### config.mk
export PLATFORM = ihp-sg13g2
export DESIGN_NAME = four_bit_div_controller
export DESIGN_NICKNAME = d
export VERILOG_FILES = /design/src/rtl/div_pkg.sv /design/src/rtl/div_step.sv /design/src/rtl/four_bit_div_controller.sv
export SDC_FILE = /design/constraint.sdc
export NUM_CORES = 1
export LEC_CHECK = 0
export CORE_AREA = 18 18 81 84
export CTS_CLUSTER_DIAMETER = 150
export DETAILED_ROUTE_END_ITERATION = 16
export DIE_AREA = 0 0 99 102
export DONT_BUFFER_PORTS = 1
export GPL_ROUTABILITY_DRIVEN = 0
export PLACE_DENSITY = 0.67
export SYNTH_ARGS = -nofsm -noshare
export SYNTH_HDL_FRONTEND = slang
export SYNTH_HIERARCHICAL = 1
export SYNTH_SLANG_ARGS = --single-unit
### constraint.sdc
create_clock -name clock -period 1.7 [get_ports clock]
set_clock_uncertainty 0.15 [all_clocks]
set_input_delay 0.085 -clock clock [delete_from_list [all_inputs] [get_ports clock]]
set_output_delay 0.085 -clock clock [all_outputs]
set_load 0.1 [all_outputs]
### src/rtl/div_pkg.sv
// Shared definitions for the restoring divider: the controller state type and the default operand width.
package div_pkg;

    localparam int DIV_WIDTH = 4;

    typedef enum logic [1:0] {
        IDLE = 2'b00,
        RUN  = 2'b01,
        DONE = 2'b10
    } div_state_t;

endpackage

### src/rtl/div_step.sv
// One restoring-division step: trial-subtract the divisor from the shifted partial remainder and
// keep either the difference or the original value, producing one quotient bit.
module div_step
    import div_pkg::*;
#(
    parameter int WIDTH = DIV_WIDTH
) (
    input  logic [WIDTH:0]   shifted_rem,
    input  logic [WIDTH-1:0] divisor,
    output logic [WIDTH-1:0] next_rem,
    output logic             q_bit
);

    logic [WIDTH:0] trial;

    // The extra top bit acts as the sign of the trial difference; when negative the restore
    // value always fits in WIDTH bits because the shifted remainder is then below the divisor.
    always_comb begin
        trial    = shifted_rem - {1'b0, divisor};
        q_bit    = ~trial[WIDTH];
        next_rem = q_bit ? trial[WIDTH-1:0] : shifted_rem[WIDTH-1:0];
    end

endmodule

### src/rtl/four_bit_div_controller.sv
// Unsigned restoring shift-subtract divider: IDLE -> RUN (WIDTH steps) -> DONE.
// Optional macro DIV_ZERO_CHECK_EN short-circuits a zero divisor straight to DONE and flags div_zero.
module four_bit_div_controller
    import div_pkg::*;
#(
    parameter int WIDTH = DIV_WIDTH
) (
    input  logic             clock,
    input  logic             reset,
    input  logic             init,
    input  logic [WIDTH-1:0] dividend,
    input  logic [WIDTH-1:0] divisor,
    output logic             busy,
    output logic             done,
    output logic [WIDTH-1:0] quotient,
    output logic [WIDTH-1:0] remainder,
    output logic             div_zero
);

    localparam int CW = $clog2(WIDTH + 1);

    div_state_t     state;
    div_state_t     next_state;
    logic [CW-1:0]  count;
    logic [WIDTH-1:0] divisor_ff;
    logic [WIDTH-1:0] step_rem;
    logic           step_q;
    logic           accept;
`ifdef DIV_ZERO_CHECK_EN
    logic           zero_fast;
`endif

    // The partial remainder gains the quotient MSB as it shifts in, so it is WIDTH+1 bits wide.
    div_step #(.WIDTH(WIDTH)) u_step (
        .shifted_rem ({remainder, quotient[WIDTH-1]}),
        .divisor     (divisor_ff),
        .next_rem    (step_rem),
        .q_bit       (step_q)
    );

    always_comb begin
        next_state = state;
        accept     = 1'b0;
`ifdef DIV_ZERO_CHECK_EN
        zero_fast  = 1'b0;
`endif
        case (state)
            IDLE: begin
                if (init) begin
                    accept     = 1'b1;
`ifdef DIV_ZERO_CHECK_EN
                    zero_fast  = (divisor == '0);
                    next_state = zero_fast ? DONE : RUN;
`else
                    next_state = RUN;
`endif
                end
            end
            RUN: begin
                if (count == CW'(1)) next_state = DONE;
            end
            DONE:    next_state = IDLE;
            default: next_state = IDLE;
        endcase
    end

    always_ff @(posedge clock) begin
        if (reset) begin
            state      <= IDLE;
            count      <= '0;
            quotient   <= '0;
            remainder  <= '0;
            divisor_ff <= '0;
        end else begin
            state <= next_state;
            if (accept) begin
                divisor_ff <= divisor;
                count      <= CW'(WIDTH);
`ifdef DIV_ZERO_CHECK_EN
                if (zero_fast) begin
                    quotient  <= '1;
                    remainder <= dividend;
                end else begin
                    quotient  <= dividend;
                    remainder <= '0;
                end
`else
                quotient  <= dividend;
                remainder <= '0;
`endif
            end else if (state == RUN) begin
                remainder <= step_rem;
                quotient  <= {quotient[WIDTH-2:0], step_q};
                count     <= count - CW'(1);
            end
        end
    end

`ifdef DIV_ZERO_CHECK_EN
    // Flag follows each accepted operation, so a normal divide clears a stale zero flag.
    always_ff @(posedge clock) begin
        if (reset)       div_zero <= 1'b0;
        else if (accept) div_zero <= zero_fast;
    end
`else
    assign div_zero = 1'b0;
`endif

    assign busy = (state != IDLE);
    assign done = (state == DONE);

endmodule

==> results of run 1 <==
## cells by family after synthesis
kind of cell / Yosys count
xor gates and xnor gates: 6
AOI/OAI and AO/OA: 33
other: 2
buffers and inverters: 14
and+or+nand+nor: 50
DFF: 17
muxes: 4
## flip-flops by register name (all words and copies together), names as in the netlist
signal / cells
remainder: 4
quotient: 4
state: 2
count: 3
divisor_ff: 4
## worst max-delay path, cell delays in order (launching register included)
cell and delay (ns):
dfrbpq_1 0.23, nor2b_1 0.10, a221oi_1 0.20, and4_1 0.22, or3_2 0.11, nand3_1 0.10, xnor2_1 0.12, mux2_1 0.14
and2_1 0.08
## power groups by stage
stage                     Combinational [uW]  Clock, uW  Sequential (uW)
final                                    192        158              589
after global placement                   165          0              596
after floorplan                          121          0              635
after detailed placement                 167          0              597
after CTS                                190        159              589
after global routing                     208        184              591
## per-layer routing
metal	vias up	GRT usage (%)	share of wire [%]
Metal3	25	7.06	38
Metal4	0	0.141	3.5
Metal1	515	-	-
Metal5	-	0	0
Metal2	439	15.4	59
## final timing paths
kind | slack (ns) | startpoint | cells after the start | end
max | 0.15 | divisor_ff[1] | 8 | remainder[0]
min | 0.01 | init | 3 | divisor_ff[0]
max reg2reg | 0.15 | divisor_ff[1] | 8 | remainder[0]
min reg2reg | 0.16 | count[2] | 1 | state[1]
## synth_stat cells (2+ instances only)
cell       n  area (um^2)
a21o_1     2         25.4
a21oi_1    5         45.4
a221oi_1   6         87.1
a22oi_1    2         21.7
and2_1     7         63.5
buf_1      2         14.5
dfrbpq_1  17          833
inv_1      8         43.5
mux2_1     4         72.6
nand2_1    6         43.5
nand2b_1  10         90.7
nand3_1    9         81.6
nor2_1     4         29.0
nor2b_1    5         45.4
nor2b_2    3         38.1
o21ai_1   17          154
xnor2_1    5         72.6
## per-stage QoR
stage | power, uW | cells | util (%) | hold WS, ns
floorplan | 755 | 142 | - | -0.00356
global placement | 762 | 148 | 51.7 | -0.00447
detailed placement | 765 | 148 | 51.7 | -0.00298
CTS | 939 | 168 | 58.1 | 0.00433
global route | 983 | 170 | 58.5 | 0.0277
finish | 939 | 170 | 58.5 | 0.0112
## layout make-up
class	instances	area (um^2)
Tie cell	18	131
Timing Repair Buffer	25	290
Multi-Input combinational cell	93	973
Inverter	9	54.4
Clock buffer	5	45.4
Fill cell	225	1660
Sequential cell	17	836
Clock inverter	3	16.3
## what timing repair did
action | CTS | global route
gates resized for setup | 0 | 0
setup buffers | 0 | 0
hold buffers | 12 | 0
hold endpoints to repair | 17 | 0
==> metrics.yaml, run 1 <==
power_and_ir_drop:
  power_frac_seq_pct: 62.7
  power.share.combinational_pct: 20.5
  p_leak_uw: 0.113
  clock_power_share_pct: 16.8
  pwr_density_cell_nw_per_um2: 400
  ir_drop_uv: 4440
  intPower_uw: 707
  power.switching_uw: 232
  switching_share_pct: 24.7
logic_synthesis:
  synthFlopType: "dfrbpq_1"
  synth_seq_cells: 17
  syn_area_um2: 1970
  synth_comb_area_leader: "simple AND/OR/NAND/NOR gates"
  yosys.area_share.simple_pct: 23.6
  avgSynthCellArea_um2: 15.6
  synth-xor-area-share_pct: 4.43
  yosysWarnings: 4
  synth_compound_area_share_pct: 17.7
  synth_cells: 126
  synth.distinct_cells: 31
  synth_mux_area_share_pct: 3.69
  ys_seq_area_share_pct: 42.3
sta:
  fin_ws_ns: 0.154
  post-route-period-util_pct: 90.9
  setup_viol: 0
  drv_fanout: 0
  fmax_mhz: 647
  relSlewSlack_pct: 80.9
  setup-tns-final_ns: 0
  final_hold_viol_count: 0
  rsz0062_at_grt: "false"
  fin_crit_ns: 1.55
  slew_viol_final: 0
  worst_pin_slew_ns: 0.480
clocking:
  cts_tree: "done"
  htreeDepth: 2
  cts_buffers: 5
  clock-sinks: 17
  cts-root-buf: "buf_2"
  path_clk_slew_ns: 0.06
  worstSkewPairLatency_ns: 0.19
  clockBufferDepth: 2
route:
  dr.pass1.iters: 4
  drt-vias-per-instance: 5.76
  drt-initial-drc-count: 68
  remaining_drc_errors: 0
  wl_metal2_um: 2170
  metal4WireLength_um: 130
  wl_per_cell_um: 21.7
  totalWireLength_um: 3690
  dr_total_vias: 979
  antenna_left: 0
  route.metal3.wl_um: 1390
run:
  cap_violations: 0
grt:
  grt_max_degree: 16
  grt.total_usage_pct: 5.43
  antenna_found_initial: 0
  grt_overflow: 0
  grt_pass1_vias: 969
  grt_pass1_wl_um: 6050
floorplanning:
  tap_cells: 0
  die-width_um: 99
  dieArea_um2: 10100
  row_count: 17
  io_pins: 22
  core_um2: 4010
  start_util_pct: 49.0
  die_y_um: 102
outcome:
  status: "finished clean"
cells_and_area:
  final_cell_mix: "o21ai_1 (17), tiehi (17), dfrbpq_1 (15)"
  fin_nets: 180
  drive_gt1_share_pct: 8.24
  area_growth_pct: 19.3
  diodes: 0
  postLayoutCellArea_um2: 2350
worst_setup_path:
  crit_path_end_kind: "register"
  crit_arrival_ns: 1.48
  crit_required_ns: 1.64
  cp-start-kind: "register"
  crit_type: "register to register"
  crit_fanout: 6
placement:
  post-dp-hpwl_um: 2670
  io_buffers: 0
  place_area_um2: 2070
  pre_cts_slack_ns: 0.206
hold_path:
  hold_class: "input pin to register"
Power figures use the tool's default switching activity.
==> run 2: changes to the inputs <==
Clock period 1.7 ns to 2 ns, I/O delays scaled along.
==> run 2 against run 1 <==
First-iteration DRC count decreased by 53%. Register-to-register slack improved by 0.096 ns. Flip-flop and latch count is the same. Die area unchanged. Combinational power fell by 27%. Global-route usage down 0.073 points. Clock power down 15%. Largest cell class unchanged. Final cell count fell by 1.2%. Worst setup slack improved by 0.096 ns. Utilization is 0.23 points lower.
==> metrics.yaml, run 2 (synthesized netlist as in run 1, its figures left out) <==
clocking:
  post-cts-setup-buffers: 0
  worstSkewPairLatency_ns: 0.19
  path_clk_slew_ns: 0.06
  cts_tree: "done"
  clockBufferDepth: 2
  cts-root-buf: "buf_2"
  ctsHoldBuffers: 13
  htreeDepth: 2
  cts.repair.resized: 0
  cts_buffers: 5
  clock-sinks: 17
route:
  wl_per_cell_um: 21.6
  totalWireLength_um: 3630
  antenna_left: 0
  remaining_drc_errors: 0
  drt-vias-per-instance: 5.55
  dr.pass1.iters: 4
  dr_total_vias: 932
  drt-initial-drc-count: 32
cells_and_area:
  area_growth_pct: 18.8
  top_regs: "divisor_ff (4), quotient (4), remainder (4)"
  diodes: 0
  post-route-util_pct: 58.3
  final_cell_mix: "o21ai_1 (17), dfrbpq_1 (17), tiehi (17)"
  fin_nets: 178
  drive_gt1_share_pct: 7.14
sta:
  setup-tns-final_ns: 0
  fin_ws_ns: 0.250
  slew_viol_final: 0
  post-route-period-util_pct: 87.5
  drv_fanout: 0
  rsz0062_at_grt: "false"
  final_hold_viol_count: 0
  setup_viol: 0
  hold_ws_ns: 0.0101
  fin_crit_ns: 1.75
  relSlewSlack_pct: 81.4
  fmax_mhz: 572
  worst_pin_slew_ns: 0.467
power_and_ir_drop:
  finalPower_uw: 798
  pwr_density_cell_nw_per_um2: 341
  ir_drop_uv: 3020
  p_leak_uw: 0.115
floorplanning:
  tap_cells: 0
  die-width_um: 99
  die_y_um: 102
  start_util_pct: 49.0
  core_um2: 4010
  dieArea_um2: 10100
  io_pins: 22
  row_count: 17
grt:
  grt_pass1_wl_um: 5740
  grt_pass1_vias: 937
  grt_overflow: 0
  grt_max_degree: 16
  grt.total_usage_pct: 5.36
  antenna_found_initial: 0
worst_setup_path:
  cp_slowest_cell: "dlygate4sd3_1"
  cpPeakStageDelay_ns: 0.40
  crit_arrival_ns: 1.68
  cp_num_buf_inv: 3
  crit_fanout: 5
  setup.worst_path.start: "state[1]"
  path_delay_family: "buffers and inverters"
  crit_type: "register to register"
  crit_chain: "nor2_2 -> buf_1 -> nand3_1 -> dlygate4sd3_1 -> a21oi_1 -> dlygate4sd3_1"
  cp_common_cell: "dlygate4sd3_1"
  crit_path_end_kind: "register"
  r2r-start: "state[1]"
  crit_required_ns: 1.93
  cp-start-kind: "register"
placement:
  post-dp-hpwl_um: 2560
  pre_cts_slack_ns: 0.478
  io_buffers: 0
hold_path:
  hold_class: "input pin to register"
  min_from: "init"
outcome:
  status: "finished clean"
run:
  cap_violations: 0
run 2: changes by cell type in the layout (fill, tap and decap cells not counted):
cell / previous run / this run
buf_1: 13 / 10
dfrbpq_2: 2 / 0
dfrbpq_1: 15 / 17
dlygate4sd3_1: 12 / 13
run 2: report_power, final:
group | total, uW | internal, uW | switching (uW)
logic | 141 | 60.8 | 79.8
clock network | 135 | 54.1 | 80.4
registers | 522 | 486 | 36.5
run 2: per-layer routing:
layer | wire [um] | track usage [%]
Metal2 | 2140 | 14.4
Metal5 | 0 | 0
Metal3 | 1360 | 7.73
Metal4 | 137 | 0
run 2: worst paths after layout:
| kind | to | slack, ns | cells past startpoint |
|---|---|---|---|
| max | divisor_ff[2] | 0.25 | 6 |
| min | divisor_ff[0] | 0.01 | 3 |
| max reg2reg | divisor_ff[2] | 0.25 | 6 |
| min reg2reg | state[1] | 0.15 | 1 |
run 2: worst register-to-register path, stage by stage (launching register included):
cell and delay [ns]:
dfrbpq_1 0.22, nor2_2 0.12, buf_1 0.18, nand3_1 0.11, dlygate4sd3_1 0.40, a21oi_1 0.08, dlygate4sd3_1 0.38
run 2: area by class of cell:
cell class / count / area (um^2)
fill: 230 / 1670
multi-input combinational: 93 / 973
sequential: 17 / 833
timing repair buffer: 23 / 285
tie: 18 / 131
inverter: 9 / 54.4
clock buffer: 5 / 45.4
clock inverter: 3 / 16.3
run 2: metrics by stage:
step	cell area [um^2]	instances
2_1_floorplan	2080	142
3_3_place_gp	2050	145
3_5_place_dp	2050	145
4_1_cts	2320	166
5_1_grt	2340	168
6_report	2340	168
==> run 3: changes to the inputs <==
Settings changed: ABC_AREA from default to 1, PLACE_DENSITY 0.67 to default, SKIP_CTS_REPAIR_TIMING from default to 1.
==> run 3 against run 2 <==
Sequential share of layout area rose by 3.5 points. Clock power about the same. Global-route usage decreased by 1.2 points. Utilization down 5.2 points. Final cell count down 2.4%. Synthesized cell count is 1.6% lower. Critical endpoint is now remainder[0]. Largest cell class is now flip-flops and latches. Highest routed layer unchanged.
==> metrics.yaml, run 3 <==
placement:
  dp_cells: 146
  place_area_um2: 1900
  post-dp-hpwl_um: 2250
  io_buffers: 0
cells_and_area:
  final_cell_mix: "nand2_1 (25), inv_1 (17), dfrbpq_1 (17), tiehi (17), a21oi_1 (13)"
  multi_input_area_um2: 780
  drive_gt1_share_pct: 11.0
  final_common_cell: "nand2_1"
  stdcell_count: 164
  area_growth_pct: 20.9
  diodes: 0
  top_regs: "divisor_ff (4), quotient (4), remainder (4)"
  fin_nets: 174
  postLayoutCellArea_um2: 2130
  ff_latch_area_um2: 833
  fill_cells: 248
worst_setup_path:
  cp-start-kind: "register"
  crit_path_end_kind: "register"
  crit_type: "register to register"
  crit_fanout: 8
  crit_arrival_ns: 1.27
  crit_required_ns: 1.92
clocking:
  cts-root-buf: "buf_2"
  clock-sinks: 17
  cts_tree: "done"
  worstSkewPairLatency_ns: 0.20
  cts_buffers: 5
  htreeDepth: 2
  path_clk_slew_ns: 0.06
  clockBufferDepth: 2
logic_synthesis:
  synthTopCellsByArea: "dfrbpq_1 (47%), nand2_1 (10%), a21oi_1 (6.7%)"
  syn_area_um2: 1760
  avgSynthCellArea_um2: 14.2
  synthFlopType: "dfrbpq_1"
  synth_cells: 124
  synth_top_area_cell: "dfrbpq_1"
  synth.distinct_cells: 21
  synth_top_cell_area_share_pct: 47.3
  synth_seq_cells: 17
  yosysWarnings: 4
  ys_seq_area_share_pct: 47.3
  yosysMostFrequentCell: "nand2_1"
  synth_top_cells_by_count: "nand2_1 (25), dfrbpq_1 (17), inv_1 (14), a21oi_1 (13), nor2_1 (10)"
route:
  drt-vias-per-instance: 5.00
  metal4WireLength_um: 34
  totalWireLength_um: 2980
  dr_total_vias: 820
  wl_metal2_um: 1830
  highest_layer: "Metal4"
  route.metal3.wl_um: 1120
  antenna_left: 0
  dr.pass1.iters: 4
  drt-initial-drc-count: 38
  remaining_drc_errors: 0
  wl_per_cell_um: 18.2
grt:
  antenna_found_initial: 0
  grt_pass1_wl_um: 4440
  grt.total_usage_pct: 4.13
  grt_pass1_vias: 745
  grt_overflow: 0
  grt_max_degree: 9
sta:
  relSlewSlack_pct: 80.8
  post-route-period-util_pct: 67.6
  rsz0062_at_grt: "false"
  worst_pin_slew_ns: 0.482
  fmax_mhz: 739
  setup_viol: 0
  slew_viol_final: 0
  final_hold_viol_count: 0
  hold_ws_ns: 0.157
  drv_fanout: 0
  fin_crit_ns: 1.35
  setup-tns-final_ns: 0
power_and_ir_drop:
  pwr_density_cell_nw_per_um2: 383
  ir_drop_uv: 1680
  p_leak_uw: 0.124
floorplanning:
  tap_cells: 0
  die_y_um: 102
  die-width_um: 99
  row_count: 17
  start_util_pct: 43.9
  core_um2: 4010
  io_pins: 22
  dieArea_um2: 10100
run:
  cap_violations: 0
hold_path:
  hold_class: "register to register"
outcome:
  status: "finished clean"
-- run 3: cell types whose count changed after synthesis, moves of 7 or more --
cell / delta
a21oi_1: +8
o21ai_1: -12
and2_1: -7
nand2_1: +19
-- run 3: worst max-delay path: stages (launching register included) --
cell      delay [ns]
dfrbpq_1        0.23
nor2_1          0.07
o21ai_1         0.13
nand2_1         0.09
nand2_2         0.05
nand2_2         0.07
nand2_2         0.05
nand2_2         0.05
nand2_2         0.07
nand3_1         0.08
nand2_1         0.05
nand2_1         0.05
a21oi_1         0.08
-- run 3: path summary, 6_finish.rpt --
kind              depth (start not counted)           end    startpoint  slack [ns]
setup / recovery                         12  remainder[0]  remainder[0]        0.65
setup reg to reg                         12  remainder[0]  remainder[0]        0.65
hold / removal                            2      count[1]      count[1]        0.16
hold reg to reg                           2      count[1]      count[1]        0.16
-- run 3: cells by family after synthesis --
logic type,Yosys count,share of synthesized area [%]
XOR/XNOR,5,4.12
other,2,0.825
flip-flops,17,47.3
buffers and inverters,19,7.53
AND/OR/NAND/NOR,59,28.5
AO/OA/AOI/OAI,22,11.7
-- run 3: layer usage --
metal   vias to the layer above  GRT usage (%)
Metal3                       12           5.61
Metal2                      345           11.5
Metal4                        0              0
Metal5                        -              0
Metal1                      463              -
-- run 3: final cells by class --
cell class	count	area share, %
Clock buffer	5	2.13
Clock inverter	3	0.767
Inverter	17	4.77
Multi-Input combinational cell	86	36.7
Sequential cell	17	39.1
Tie cell	18	6.14
Timing Repair Buffer	18	10.4
-- run 3: power by group --
part / switching (uW) / total [uW] / internal, uW
Sequential: 31.2 / 518 / 487
Clock: 84.0 / 138 / 54.2
Combinational: 105 / 158 / 53.2
-- run 3: through the flow --
stage                     total power, uW  worst slack, ns  util, %
after floorplan                       649            0.397        -
after global placement                667            0.673     47.5
after detailed placement              670            0.650     47.5
after CTS                             804            0.645     49.0
after global routing                  853            0.471     53.1
final                                 814            0.648     53.1
